File: src/rtl/mdp_pkg.sv
// Shared types for svi_req_queue: controller states and the queued command record.
// The command record is sized by CMD_AW/CMD_DW; the queue's AW/DW must not exceed them.
package mdp_pkg;

  localparam int CMD_AW = 16;
  localparam int CMD_DW = 32;

  typedef enum logic [1:0] {
    IDLE     = 2'd0,
    ISSUE    = 2'd1,
    WAIT_RSP = 2'd2
  } state_t;

  typedef struct packed {
    logic              write;
    logic [CMD_AW-1:0] addr;
    logic [CMD_DW-1:0] wdata;
  } cmd_t;

endpackage

File: src/rtl/svi_req_queue_if.sv
// Upstream command, SVI request/response and upstream completion signals of svi_req_queue.
// The master modport is the queue's own view; slave is the surrounding environment.
interface svi_req_queue_if #(
  parameter int AW = 16,
  parameter int DW = 32
);

  logic          in_valid;
  logic          in_ready;
  logic          in_write;
  logic [AW-1:0] in_addr;
  logic [DW-1:0] in_wdata;

  logic          m_valid;
  logic          m_ready;
  logic          m_write;
  logic [AW-1:0] m_addr;
  logic [DW-1:0] m_wdata;
  logic          m_rvalid;
  logic [DW-1:0] m_rdata;

  logic          rsp_valid;
  logic [DW-1:0] rsp_rdata;
  logic          rsp_err;

  modport master (
    input  in_valid, in_write, in_addr, in_wdata, m_ready, m_rvalid, m_rdata,
    output in_ready, m_valid, m_write, m_addr, m_wdata, rsp_valid, rsp_rdata, rsp_err
  );

  modport slave (
    output in_valid, in_write, in_addr, in_wdata, m_ready, m_rvalid, m_rdata,
    input  in_ready, m_valid, m_write, m_addr, m_wdata, rsp_valid, rsp_rdata, rsp_err
  );

endinterface

File: src/rtl/svi_req_fifo.sv
// Circular command FIFO with one wrap bit on each pointer; pushes while full are dropped.
module svi_req_fifo #(
  parameter int DEPTH = 4,
  parameter int W     = 49
) (
  input  logic         clk,
  input  logic         rst_n,
  input  logic         i_push,
  input  logic [W-1:0] i_data,
  input  logic         i_pop,
  output logic [W-1:0] o_data,
  output logic         o_full,
  output logic         o_empty
);

  localparam int PW = $clog2(DEPTH);

  logic [W-1:0] r_mem [DEPTH];
  logic [PW:0]  r_wptr;
  logic [PW:0]  r_rptr;
  logic         w_push_ok;
  logic         w_pop_ok;

  // Equal index with differing wrap bits means the writer is a full lap ahead.
  assign o_empty   = (r_wptr == r_rptr);
  assign o_full    = (r_wptr[PW] != r_rptr[PW]) && (r_wptr[PW-1:0] == r_rptr[PW-1:0]);
  assign w_push_ok = i_push && !o_full;
  assign w_pop_ok  = i_pop && !o_empty;
  assign o_data    = r_mem[r_rptr[PW-1:0]];

  always_ff @(posedge clk or negedge rst_n) begin
    if (!rst_n) begin
      r_wptr <= '0;
      r_rptr <= '0;
    end else begin
      if (w_push_ok) r_wptr <= r_wptr + 1'b1;
      if (w_pop_ok)  r_rptr <= r_rptr + 1'b1;
    end
  end

  always_ff @(posedge clk) begin
    if (w_push_ok) r_mem[r_wptr[PW-1:0]] <= i_data;
  end

endmodule

File: src/rtl/svi_req_queue.sv
// Request queue issuing buffered commands on SVI one at a time and returning read data upstream.
// Define SVI_REQ_QUEUE_TIMEOUT_EN to complete unanswered reads after TMO cycles with rsp_err=1.
module svi_req_queue
  import mdp_pkg::*;
#(
  parameter int DEPTH = 4,
  parameter int AW    = CMD_AW,
  parameter int DW    = CMD_DW,
  parameter int TMO   = 15
) (
  input  logic            clk,
  input  logic            rst_n,
  svi_req_queue_if.master bus
);

  state_t        r_state;
  state_t        w_next;
  cmd_t          w_push_cmd;
  cmd_t          w_head;
  cmd_t          r_cmd;
  logic          w_full;
  logic          w_empty;
  logic          w_pop;
  logic          w_rsp_ok;
  logic          w_rsp_tmo;
  logic          r_rsp_valid;
  logic [DW-1:0] r_rsp_rdata;

`ifdef SVI_REQ_QUEUE_TIMEOUT_EN
  logic [7:0]    r_cnt;
  logic          r_rsp_err;
`endif

  assign w_push_cmd = {bus.in_write, CMD_AW'(bus.in_addr), CMD_DW'(bus.in_wdata)};

  svi_req_fifo #(
    .DEPTH (DEPTH),
    .W     ($bits(cmd_t))
  ) u_fifo (
    .clk     (clk),
    .rst_n   (rst_n),
    .i_push  (bus.in_valid),
    .i_data  (w_push_cmd),
    .i_pop   (w_pop),
    .o_data  (w_head),
    .o_full  (w_full),
    .o_empty (w_empty)
  );

  always_ff @(posedge clk or negedge rst_n) begin
    if (!rst_n) r_state <= IDLE;
    else        r_state <= w_next;
  end

  always_comb begin
    w_next    = r_state;
    w_pop     = 1'b0;
    w_rsp_ok  = 1'b0;
    w_rsp_tmo = 1'b0;
    case (r_state)
      IDLE: begin
        if (!w_empty) begin
          w_pop  = 1'b1;
          w_next = ISSUE;
        end
      end
      ISSUE: begin
        if (bus.m_ready) w_next = r_cmd.write ? IDLE : WAIT_RSP;
      end
      WAIT_RSP: begin
        // A response arriving on the expiry cycle takes priority over the timeout.
        if (bus.m_rvalid) begin
          w_rsp_ok = 1'b1;
          w_next   = IDLE;
        end
`ifdef SVI_REQ_QUEUE_TIMEOUT_EN
        else if (r_cnt == 8'd1) begin
          w_rsp_tmo = 1'b1;
          w_next    = IDLE;
        end
`endif
      end
      default: w_next = IDLE;
    endcase
  end

  always_ff @(posedge clk or negedge rst_n) begin
    if (!rst_n) begin
      r_cmd       <= '0;
      r_rsp_valid <= 1'b0;
      r_rsp_rdata <= '0;
    end else begin
      if (w_pop) r_cmd <= w_head;
      r_rsp_valid <= w_rsp_ok || w_rsp_tmo;
      if (w_rsp_ok)       r_rsp_rdata <= bus.m_rdata;
      else if (w_rsp_tmo) r_rsp_rdata <= '0;
    end
  end

`ifdef SVI_REQ_QUEUE_TIMEOUT_EN
  always_ff @(posedge clk or negedge rst_n) begin
    if (!rst_n) begin
      r_cnt     <= '0;
      r_rsp_err <= 1'b0;
    end else begin
      r_rsp_err <= w_rsp_tmo;
      if (r_state == ISSUE && bus.m_ready && !r_cmd.write) r_cnt <= 8'(TMO);
      else if (r_state == WAIT_RSP && !bus.m_rvalid)      r_cnt <= r_cnt - 8'd1;
    end
  end

  assign bus.rsp_err = r_rsp_err;
`else
  assign bus.rsp_err = 1'b0;
`endif

  assign bus.in_ready  = !w_full;
  assign bus.m_valid   = (r_state == ISSUE);
  assign bus.m_write   = r_cmd.write;
  assign bus.m_addr    = AW'(r_cmd.addr);
  assign bus.m_wdata   = DW'(r_cmd.wdata);
  assign bus.rsp_valid = r_rsp_valid;
  assign bus.rsp_rdata = r_rsp_rdata;

endmodule

File: src/flat_wrapper.sv
// flat-port wrapper written by rule: the top's interface ports become plain ports
module svi_req_queue_flat import mdp_pkg::*;
#(
  parameter int DEPTH = 4,
  parameter int AW    = CMD_AW,
  parameter int DW    = CMD_DW,
  parameter int TMO   = 15
)
  (clk, rst_n, bus_in_valid, bus_in_write, bus_in_addr, bus_in_wdata, bus_m_ready, bus_m_rvalid, bus_m_rdata, bus_in_ready, bus_m_valid, bus_m_write, bus_m_addr, bus_m_wdata, bus_rsp_valid, bus_rsp_rdata, bus_rsp_err);
  svi_req_queue_if #(.AW(AW), .DW(DW)) bus_i ();
  input  logic clk;
  input  logic rst_n;
  input wire logic [$bits(bus_i.in_valid)-1:0] bus_in_valid;
  input wire logic [$bits(bus_i.in_write)-1:0] bus_in_write;
  input wire logic [$bits(bus_i.in_addr)-1:0] bus_in_addr;
  input wire logic [$bits(bus_i.in_wdata)-1:0] bus_in_wdata;
  input wire logic [$bits(bus_i.m_ready)-1:0] bus_m_ready;
  input wire logic [$bits(bus_i.m_rvalid)-1:0] bus_m_rvalid;
  input wire logic [$bits(bus_i.m_rdata)-1:0] bus_m_rdata;
  output wire logic [$bits(bus_i.in_ready)-1:0] bus_in_ready;
  output wire logic [$bits(bus_i.m_valid)-1:0] bus_m_valid;
  output wire logic [$bits(bus_i.m_write)-1:0] bus_m_write;
  output wire logic [$bits(bus_i.m_addr)-1:0] bus_m_addr;
  output wire logic [$bits(bus_i.m_wdata)-1:0] bus_m_wdata;
  output wire logic [$bits(bus_i.rsp_valid)-1:0] bus_rsp_valid;
  output wire logic [$bits(bus_i.rsp_rdata)-1:0] bus_rsp_rdata;
  output wire logic [$bits(bus_i.rsp_err)-1:0] bus_rsp_err;
  assign bus_i.in_valid = bus_in_valid;
  assign bus_i.in_write = bus_in_write;
  assign bus_i.in_addr = bus_in_addr;
  assign bus_i.in_wdata = bus_in_wdata;
  assign bus_i.m_ready = bus_m_ready;
  assign bus_i.m_rvalid = bus_m_rvalid;
  assign bus_i.m_rdata = bus_m_rdata;
  assign bus_in_ready = bus_i.in_ready;
  assign bus_m_valid = bus_i.m_valid;
  assign bus_m_write = bus_i.m_write;
  assign bus_m_addr = bus_i.m_addr;
  assign bus_m_wdata = bus_i.m_wdata;
  assign bus_rsp_valid = bus_i.rsp_valid;
  assign bus_rsp_rdata = bus_i.rsp_rdata;
  assign bus_rsp_err = bus_i.rsp_err;
  svi_req_queue #(.DEPTH(DEPTH), .AW(AW), .DW(DW), .TMO(TMO)) u_core (.clk(clk), .rst_n(rst_n), .bus(bus_i));
endmodule
File: config.mk
export PLATFORM = ihp-sg13g2
export DESIGN_NAME = svi_req_queue_flat
export DESIGN_NICKNAME = d
export VERILOG_FILES = /design/src/rtl/mdp_pkg.sv /design/src/rtl/svi_req_queue_if.sv /design/src/rtl/svi_req_fifo.sv /design/src/rtl/svi_req_queue.sv /design/src/flat_wrapper.sv
export SDC_FILE = /design/constraint.sdc
export NUM_CORES = 1
export LEC_CHECK = 0
export BUFFER_PORTS_ARGS = -buffer_cell sg13g2_buf_2
export CORE_ASPECT_RATIO = 1.75
export CORE_UTILIZATION = 35
export DETAILED_ROUTE_END_ITERATION = 8
export MAX_ROUTING_LAYER = Metal4
export SYNTH_ARGS = -nofsm -noshare
export SYNTH_HDL_FRONTEND = slang
export SYNTH_SLANG_ARGS = --single-unit
File: constraint.sdc
create_clock -name clk -period 2.3 [get_ports clk]
set_input_delay 0.345 -clock clk [delete_from_list [all_inputs] [get_ports clk]]
set_output_delay 0.345 -clock clk [all_outputs]
set_load 0.01 [all_outputs]
==> qor.yml, run 1 <==
die:
  core_area_um2: 62350
  die_width_um: 224.9
  tapCellCount: 0
  start_util: 0.3541
  fp-row-count: 87
  die_y_um: 367.3
  die_area_um2: 82580
  io_pins: 171
power_and_ir_drop:
  irDropWorstVdd_v: 0.01061
  clock_power_share: 0.216
  p_leak_nw: 2422
  p_comb_frac: 0.262
  power_frac_seq: 0.522
  p_int_mw: 16.97
  p_sw_mw: 4.389
  powerDensity_nw_per_um2: 790.0
  switching_share: 0.2055
synth:
  synth_ff_type: "dfrbpq_1"
  ys_seq_elements: 286
  synth_warnings: 1
  yosysTopAreaCellShare: 0.6346
  yosys.area.top_type: "dfrbpq_1"
  yosysMostFrequentCell: "dfrbpq_1"
  syn_area_um2: 22080
  synth_top_cells_by_count: "286 x dfrbpq_1, 277 x mux2_1, 49 x mux4_1"
  avgSynthCellArea_um2: 31.68
  syn_inst: 697
  synthTopCellsByArea: "dfrbpq_1 63%, mux2_1 23%, mux4_1 8.5%, buf_4 1.3%, buf_8 0.96%"
  yosysUniqueCellTypes: 22
  yosysSeqAreaShare: 0.6346
sta:
  drv_slew: 0
  finalClockSkew_ns: 0.006129
  drv_fanout: 0
  finalHoldViolations: 0
  setup_viol: 0
  fin_crit_ns: 1.749
  max_slew_margin: 0.7233
  fmax_ghz: 0.5719
  fin_setup_tns_ns: 0
  fin_crit_sh: 0.7603
  rsz0062_at_grt: "no"
  worstMarginPinSlew_ns: 0.6939
worst_setup_path:
  startpoint_type: "flip-flop"
  slowest_stage: "and4_1"
  crit_arrival_ns: 1.90
  max_stage_delay_ns: 0.35
  cp_num_buf_inv: 3
  cp.required_ns: 2.45
  crit_family: "buffers and inverters"
  crit_chain: "xnor2_1 -> nand3b_1 -> buf_1 -> and4_1 -> buf_1 -> buf_1 -> mux2_1"
  crit_type: "reg2reg"
  path_common_cell: "buf_1"
  endpoint_kind: "flip-flop"
  cp_max_fo: 8
drt:
  wire_per_inst_um: 34.37
  drt-total-wl_um: 39180
  ant_nets: 0
  drt-pass1-iter-count: 4
  route.detailed.drc: 0
  vias: 6600
  drt-initial-drc-count: 207
  via_per_inst: 5.789
grt:
  grt_pass1_vias: 7608
  grt_max_degree: 9
  grt.overflow.total: 0
  grt_pass1_wl_um: 58770
  track_usage: 0.08702
  antenna_found_initial: 0
clock_tree:
  clock_sinks: 286
  cts_hold_buffers: 0
  clk_latency_ns: 0.27
  cts_resized: 0
  cts_tree: "done"
  numCtsBuffers: 45
  clock_path_buffers: 3
  post-cts-setup-buffers: 0
  cts_max_level: 3
  clk_pin_slew_worst_paths_ns: 0.02
  root_buffer: "buf_16"
cells_and_area:
  drive_gt1_frac: 0.2018
  final_cell_count_no_fill: 1140
  nNetsFinal: 1223
  area_growth_pct: 22.47
  diodes: 0
  seqCellArea_um2: 14010
  multi_input_area_um2: 7219
  nFillCells: 3484
min_path:
  worstHoldPathType: "in2reg"
place:
  io_buffers: 169
  gp_congestion: 0.6331
  dp.cells: 1090
  dp_hpwl_um: 29580
run_status:
  outcome: "finished, final reports clean"
run:
  drv_cap: 0
## flip-flops by register name (all words and copies together) (netlist names)
| name | flops |
|---|---|
| u_core.bus.m_addr | 16 |
| u_core.bus.m_wdata | 32 |
| u_core.bus.m_write | 1 |
| u_core.bus.rsp_rdata | 32 |
| u_core.bus.rsp_valid | 1 |
| u_core.r_state | 2 |
| u_core.u_fifo.r_mem | 196 |
| u_core.u_fifo.r_rptr | 3 |
| u_core.u_fifo.r_wptr | 3 |
## worst register-to-register path: stages (launching register included)
cell      delay [ns]
dfrbpq_1        0.22
xnor2_1         0.13
nand3b_1        0.08
buf_1           0.14
and4_1          0.35
buf_1           0.23
buf_1           0.26
mux2_1          0.21
## per-layer routing
layer	track usage	vias to the layer above	wire [µm]
Metal5	-	-	0
Metal4	0	0	321
Metal3	0.1010	33	17720
Metal2	0.1563	3017	21140
Metal1	-	3550	-
## layout by cell type, fill, tap and decap left out, types with 4 or more instances in the layout
| master | n |
|---|---|
| buf_1 | 69 |
| buf_2 | 180 |
| xnor2_1 | 8 |
| mux4_1 | 49 |
| buf_16 | 49 |
| mux2_1 | 277 |
| tiehi | 196 |
| dfrbpq_1 | 286 |
| nand4_1 | 4 |
## kinds of logic (layout without fill, tap and decap cells)
family                    after synthesis  in the layout  share of synthesized area
muxes                                 326            326                     0.3122
other                                   2            197                  0.0006574
AOI/OAI and AO/OA                       2              2                  0.0008218
and+or+nand+nor                        18             18                   0.008053
xor gates and xnor gates                9              9                   0.005917
buffers and inverters                  54            302                    0.03780
DFF                                   286            286                     0.6346
## metrics by stage
stage / power, mW / hold WS [ns] / instance area, µm² / setup WS [ns] / utilization
2_1_floorplan: 15.44 / 0.2656 / 23490 / 1.149 / -
3_3_place_gp: 16.85 / 0.2805 / 24810 / 0.5446 / 0.3979
3_5_place_dp: 16.95 / 0.2856 / 24810 / 0.4968 / 0.3979
4_1_cts: 21.63 / 0.1978 / 27040 / 0.4965 / 0.4337
5_1_grt: 22.33 / 0.2059 / 27040 / 0.3410 / 0.4337
6_report: 21.36 / 0.2383 / 27040 / 0.5514 / 0.4337
## cell type report
| class | instances | area share |
|---|---|---|
| Sequential cell | 286 | 0.5182 |
| Multi-Input combinational cell | 355 | 0.2670 |
| Clock buffer | 49 | 0.08220 |
| Timing Repair Buffer | 249 | 0.07891 |
| Tie cell | 197 | 0.05288 |
| Inverter | 3 | 0.0006039 |
| Clock inverter | 1 | 0.0002684 |
## worst paths after layout
kind                                         startpoint  slack [ns]  cells after the start                          to
worst max register to register  u_core.u_fifo.r_wptr[0]        0.55                      7  u_core.u_fifo.r_mem[3][22]
max in group asynchronous                         rst_n        1.27                      4     u_core.bus.rsp_rdata[2]
worst min register to register  u_core.u_fifo.r_wptr[2]        0.29                      1     u_core.u_fifo.r_wptr[2]
min in group asynchronous                         rst_n        0.39                      1     u_core.u_fifo.r_rptr[0]
worst min-delay path                       bus_m_rvalid        0.24                      2           u_core.r_state[1]
worst max-delay path            u_core.u_fifo.r_wptr[0]        0.55                      7  u_core.u_fifo.r_mem[3][22]
## power by group through the flow
stage / Clock, mW / Sequential, mW / Combinational (mW)
floorplan: 0 / 11.0 / 4.40
global placement: 0 / 11.2 / 5.64
detailed placement: 0 / 11.2 / 5.70
CTS: 4.69 / 11.2 / 5.74
global route: 4.86 / 11.4 / 6.09
finish: 4.61 / 11.2 / 5.59
Note: power is estimated with default switching activity, not from simulation.
==> run 2: changes to the inputs <==
==> constraint.sdc (replaced) <==
create_clock -name clk -period 1.6 [get_ports clk]
set_input_delay 0.24 -clock clk [delete_from_list [all_inputs] [get_ports clk]]
set_output_delay 0.24 -clock clk [all_outputs]
set_load 0.01 [all_outputs]
==> run 2 against run 1 <==
Combinational power grew 47%; register-to-register slack lost 0.40 ns; critical path depth shrank 1; maximum frequency grew 21%; highest routed layer unchanged.
==> qor.yml, run 2 (synthesis gave the netlist of run 1 again) <==
drt:
  wl_metal4_um: 65  # was 321 µm
  wire_per_inst_um: 33.79  # was 34.37 µm
  ant_nets: 0  # unchanged
  via_per_inst: 5.733  # was 5.789
  drt-pass1-iter-count: 4  # unchanged
  drt-total-wl_um: 38700  # was 39180 µm
  route.detailed.drc: 0  # unchanged
  metal2_length_um: 21440  # was 21140 µm
  vias: 6564  # was 6600
  drt-initial-drc-count: 192  # was 207
  wl_metal3_um: 17190  # was 17720 µm
cells_and_area:
  final_common_cell: "dfrbpq_1"  # unchanged
  nNetsFinal: 1228  # was 1223
  largest_reg_flops: 196  # unchanged
  diodes: 0  # unchanged
  final_cell_mix: "286 x dfrbpq_1, 277 x mux2_1, 196 x tiehi"  # unchanged
  drive_gt1_frac: 0.2253  # was 0.2018
  area_growth_pct: 23.64  # was 22.47%
  nFillCells: 3486  # was 3484
clock_tree:
  post-cts-setup-buffers: 0  # unchanged
  clk_pin_slew_worst_paths_ns: 0.02  # about the same
  clock_path_buffers: 3  # unchanged
  numCtsBuffers: 45  # unchanged
  clk_latency_ns: 0.27  # about the same
  cts_hold_buffers: 0  # unchanged
  clock_sinks: 286  # unchanged
  cts_resized: 0  # unchanged
  root_buffer: "buf_16"  # unchanged
  cts_tree: "done"  # unchanged
  cts_max_level: 3  # unchanged
sta:
  drv_fanout: 0  # unchanged
  fmax_ghz: 0.6904  # was 0.5719 GHz
  setup_viol: 0  # unchanged
  fin_setup_tns_ns: 0  # unchanged
  finalClockSkew_ns: 0.005413  # was 0.006129 ns
  fin_crit_ns: 1.448  # was 1.749 ns
  worstMarginPinSlew_ns: 0.4528  # was 0.6939 ns
  finalHoldViolations: 0  # unchanged
  rsz0062_at_grt: "no"  # unchanged
  fin_crit_sh: 0.9053  # was 0.7603
  max_slew_margin: 0.8194  # was 0.7233
  drv_slew: 0  # unchanged
  timing.hold.ws_ns: 0.1521  # was 0.2383 ns
min_path:
  hold-path-cell-count: 2  # unchanged
  hold_start: "bus_m_rvalid"  # unchanged
  hold_end: "u_core.r_state[1]"  # unchanged
  worstHoldPathType: "in2reg"  # unchanged
grt:
  grt_max_degree: 9  # unchanged
  grt_pass1_vias: 7573  # was 7608
  track_usage: 0.08640  # was 0.08702
  grt_pass1_wl_um: 58560  # was 58770 µm
  grt.overflow.total: 0  # unchanged
  antenna_found_initial: 0  # unchanged
power_and_ir_drop:
  irDropWorstVdd_v: 0.009437  # was 0.01061 V
  powerDensity_nw_per_um2: 1133  # was 790.0 nW/µm²
  p_leak_nw: 2410  # was 2422 nW
worst_setup_path:
  crit_type: "reg2reg"  # unchanged
  reg2reg_to: "u_core.u_fifo.r_mem[1][37]"  # was u_core.u_fifo.r_mem[3][22]
  crit_start: "u_core.u_fifo.r_rptr[0]"  # was u_core.u_fifo.r_wptr[0]
  r2r_cells: 6  # was 7
  crit_arrival_ns: 1.60  # was 1.90 ns
  endpoint_kind: "flip-flop"  # unchanged
  reg2reg_from: "u_core.u_fifo.r_rptr[0]"  # was u_core.u_fifo.r_wptr[0]
  cp_max_fo: 8  # unchanged
  startpoint_type: "flip-flop"  # unchanged
  rrSetupSlack_ns: 0.15  # was 0.55 ns
  cp.required_ns: 1.75  # was 2.45 ns
run_status:
  outcome: "finished, final reports clean"  # unchanged
die:
  die_y_um: 367.3  # unchanged
  die_width_um: 224.9  # unchanged
  fp-row-count: 87  # unchanged
  core_area_um2: 62350  # unchanged
  io_pins: 171  # unchanged
  start_util: 0.3541  # unchanged
  die_area_um2: 82580  # unchanged
  tapCellCount: 0  # unchanged
run:
  drv_cap: 0  # unchanged
place:
  dp_hpwl_um: 29300  # was 29580 µm
  io_buffers: 169  # unchanged
  gp_congestion: 0.6395  # was 0.6331
run 2: cell count changes in the layout (fill, tap and decap cells not counted):
| cell | delta |
|---|---|
| buf_1 | -23 |
| buf_2 | +13 |
| buf_4 | +5 |
| buf_8 | +10 |
run 2: worst max path at each step:
stage                                 endpoint  slack [ns]  cells after the start
finish              u_core.u_fifo.r_mem[1][37]        0.15                      6
detailed placement  u_core.u_fifo.r_mem[2][16]        0.13                      6
global route        u_core.u_fifo.r_mem[2][15]        0.04                      6
CTS                 u_core.u_fifo.r_mem[2][32]        0.13                      6
global placement    u_core.u_fifo.r_mem[2][39]        0.18                      6
floorplan           u_core.u_fifo.r_mem[3][39]        0.45                      8
run 2: cell type report:
type	count	area [µm²]	area share
sequential	286	14010	0.5132
multi-input combinational	355	7219	0.2645
timing repair buffer	254	2393	0.08766
clock buffer	49	2223	0.08142
clock inverter	1	7.258	0.0002659
tie	197	1430	0.05237
inverter	3	16.33	0.0005982
run 2: worst max-delay path, stage by stage, from the launching register on:
cell      delay, ns
dfrbpq_1       0.25
xnor2_1        0.11
nand3b_1       0.11
nand4_1        0.36
buf_8          0.18
buf_2          0.15
mux2_1         0.16
run 2: report_power, final:
part | total, mW | internal (mW) | switching, mW
Combinational | 8.23 | 5.34 | 2.90
Clock | 6.65 | 4.45 | 2.19
Sequential | 16.0 | 14.8 | 1.25
Total | 30.9 | 24.6 | 6.34
run 2: through the flow:
step	util	instances	worst slack [ns]	power (mW)	area [µm²]
finish	0.4378	1145	0.1516	30.92	27300
detailed placement	0.4021	1095	0.1325	24.55	25070
CTS	0.4378	1145	0.1268	31.27	27300
floorplan	-	892	0.4486	22.19	23490
global placement	0.4021	1095	0.1810	24.40	25070
global route	0.4378	1145	0.03961	32.29	27300
run 2: per-layer routing:
metal,up-vias,track usage,share of wire
Metal5,-,-,0
Metal3,13,0.09720,0.44
Metal4,0,0,0.0017
Metal2,2998,0.1591,0.55
Metal1,3553,-,-
==> run 3: changes to the inputs <==
--- a/config.mk
+++ b/config.mk
@@ -5,7 +5,7 @@
 export SDC_FILE = /design/constraint.sdc
 export NUM_CORES = 1
 export LEC_CHECK = 0
-export BUFFER_PORTS_ARGS = -buffer_cell sg13g2_buf_2
+export BUFFER_PORTS_ARGS = -buffer_cell sg13g2_buf_1
 export CORE_ASPECT_RATIO = 1.75
 export CORE_UTILIZATION = 35
 export DETAILED_ROUTE_END_ITERATION = 8
==> run 3 against run 2 <==
Sequential power barely moved; non-clock buffer count grew 2; cell count rose by 0.17%; sequential share of layout area is 0.75 points higher; core utilization is 0.63 points lower; count of clock-buffer cells in the layout unchanged; flip-flop and latch count is the same; register-to-register slack lost 0.04 ns; power shrank 1.0%; design area shrank 1.4%; combinational power fell by 2.9%; first-iteration DRC count is the same; critical path type unchanged.
==> qor.yml, run 3 (synthesis gave the netlist of run 1 again) <==
sta:
  worstMarginPinSlew_ns: 0.4599  # was 0.4528 ns
  rsz0062_at_grt: "no"  # unchanged
  setup_viol: 0  # unchanged
  max_slew_margin: 0.8166  # was 0.8194
  fin_setup_tns_ns: 0  # unchanged
  timing.hold.ws_ns: 0.1564  # was 0.1521 ns
  fmax_ghz: 0.6724  # was 0.6904 GHz
  finalClockSkew_ns: 0.01045  # was 0.005413 ns
  drv_slew: 0  # unchanged
  fin_crit_sh: 0.9295  # was 0.9053
  finalHoldViolations: 0  # unchanged
  drv_fanout: 0  # unchanged
  fin_crit_ns: 1.487  # was 1.448 ns
worst_setup_path:
  rrSetupSlack_ns: 0.11  # was 0.15 ns
  cp.required_ns: 1.75  # about the same
  endpoint_kind: "flip-flop"  # unchanged
  slowest_stage: "dfrbpq_1"  # was nand4_1
  startpoint_type: "flip-flop"  # unchanged
  crit_arrival_ns: 1.63  # was 1.60 ns
  crit_chain: "xnor2_1 -> nand3b_1 -> nand4_1 -> buf_8 -> buf_1 -> mux2_1"  # was xnor2_1 -> nand3b_1 -> nand4_1 -> buf_8 -> buf_2 -> mux2_1
  crit_type: "reg2reg"  # unchanged
  crit_family: "simple AND/OR/NAND/NOR gates"  # unchanged
  max_stage_delay_ns: 0.24  # was 0.36 ns
  r2r_cells: 6  # unchanged
  reg2reg_to: "u_core.u_fifo.r_mem[2][33]"  # was u_core.u_fifo.r_mem[1][37]
  reg2reg_from: "u_core.u_fifo.r_wptr[0]"  # was u_core.u_fifo.r_rptr[0]
  cp_num_buf_inv: 2  # unchanged
  cp_max_fo: 8  # unchanged
cells_and_area:
  final_common_cell: "dfrbpq_1"  # unchanged
  nNetsFinal: 1230  # was 1228
  largest_reg_flops: 196  # unchanged
  area_growth_pct: 21.86  # was 23.64%
  drive_gt1_frac: 0.07236  # was 0.2253
  diodes: 0  # unchanged
  final_cell_mix: "286 x dfrbpq_1, 277 x mux2_1, 223 x buf_1"  # was 286 x dfrbpq_1, 277 x mux2_1, 196 x tiehi
clock_tree:
  clock_sinks: 286  # unchanged
  post-cts-setup-buffers: 0  # unchanged
  cts_max_level: 3  # unchanged
  cts_resized: 0  # unchanged
  cts_hold_buffers: 0  # unchanged
  numCtsBuffers: 45  # unchanged
  cts_tree: "done"  # unchanged
  root_buffer: "buf_16"  # unchanged
  clk_pin_slew_worst_paths_ns: 0.03  # was 0.02 ns
  clk_latency_ns: 0.27  # about the same
  clock_path_buffers: 3  # unchanged
run:
  drv_cap: 0  # unchanged
drt:
  drt-total-wl_um: 38450  # was 38700 µm
  wl_metal4_um: 51  # was 65 µm
  via_per_inst: 5.720  # was 5.733
  route.detailed.drc: 0  # unchanged
  wl_metal3_um: 16830  # was 17190 µm
  metal2_length_um: 21570  # was 21440 µm
  wire_per_inst_um: 33.52  # was 33.79 µm
  drt-initial-drc-count: 192  # unchanged
  vias: 6561  # was 6564
  drt-pass1-iter-count: 4  # unchanged
  ant_nets: 0  # unchanged
min_path:
  hold-path-cell-count: 3  # was 2
  hold_end: "u_core.r_state[1]"  # unchanged
  worstHoldPathType: "in2reg"  # unchanged
  hold_start: "bus_m_ready"  # was bus_m_rvalid
run_status:
  outcome: "finished, final reports clean"  # unchanged
grt:
  grt_max_degree: 9  # unchanged
  grt_pass1_wl_um: 58330  # was 58560 µm
  antenna_found_initial: 0  # unchanged
  grt.overflow.total: 0  # unchanged
  grt_pass1_vias: 7527  # was 7573
  track_usage: 0.08608  # was 0.08640
die:
  core_area_um2: 62350  # unchanged
  die_width_um: 224.9  # unchanged
  tapCellCount: 0  # unchanged
  io_pins: 171  # unchanged
  fp-row-count: 87  # unchanged
  die_y_um: 367.3  # unchanged
  die_area_um2: 82580  # unchanged
  start_util: 0.3541  # unchanged
power_and_ir_drop:
  irDropWorstVdd_v: 0.01560  # was 0.009437 V
  p_leak_nw: 2419  # was 2410 nW
  powerDensity_nw_per_um2: 1137  # was 1133 nW/µm²
place:
  dp_hpwl_um: 29310  # was 29300 µm
  io_buffers: 169  # unchanged
  gp_congestion: 0.6464  # was 0.6395
[run 3: cell types whose count changed in the layout (fill, tap and decap cells not counted), sizes merged]
| cell | previous run | this run |
|---|---|---|
| buf | 303 | 305 |
[run 3: power by group]
part	internal, mW	switching (mW)
Combinational	5.04	2.95
Clock	4.45	2.16
Sequential	14.8	1.21
[run 3: tightest hold or removal path, stage by stage]
cell      delay [ns]
buf_1           0.06
nand3b_1        0.05
o21ai_1         0.04
[run 3: worst max-delay path by stage]
stage | startpoint | to | depth (start not counted)
6_report | u_core.u_fifo.r_wptr[0] | u_core.u_fifo.r_mem[2][33] | 6
5_1_grt | u_core.u_fifo.r_wptr[0] | u_core.u_fifo.r_mem[0][15] | 6
4_1_cts | u_core.u_fifo.r_rptr[0] | u_core.bus.m_wdata[16] | 4
3_5_place_dp | u_core.u_fifo.r_rptr[1] | u_core.bus.m_wdata[16] | 5
3_3_place_gp | u_core.u_fifo.r_rptr[1] | u_core.bus.m_wdata[12] | 5
2_1_floorplan | u_core.u_fifo.r_rptr[0] | u_core.u_fifo.r_mem[3][39] | 8
[run 3: stage by stage]
stage	instances	area [µm²]	utilization	setup slack [ns]	total power, mW
final	1147	26910	0.4315	0.1128	30.60
after global routing	1147	26910	0.4315	0.004430	31.95
after CTS	1147	26910	0.4315	0.07684	30.96
after detailed placement	1097	24680	0.3958	0.07962	24.23
after global placement	1097	24680	0.3958	0.1124	24.07
after floorplan	892	23490	-	0.4486	22.19
[run 3: final cells by class]
type,count,area [µm²]
clock buffers,49,2223
clock inverters,1,7.258
fillers,3520,35450
inverters,3,16.33
multi-input cells,355,7219
flip-flops and latches,286,14010
tie cells,197,1430
repair buffers,256,1999
[run 3: per-layer routing]
metal | vias to the layer above | global-route usage | share of wire
Metal1 | 3558 | - | -
Metal2 | 2987 | 0.1584 | 0.56
Metal3 | 16 | 0.09695 | 0.44
Metal4 | 0 | 0 | 0.0013
Metal5 | - | - | 0
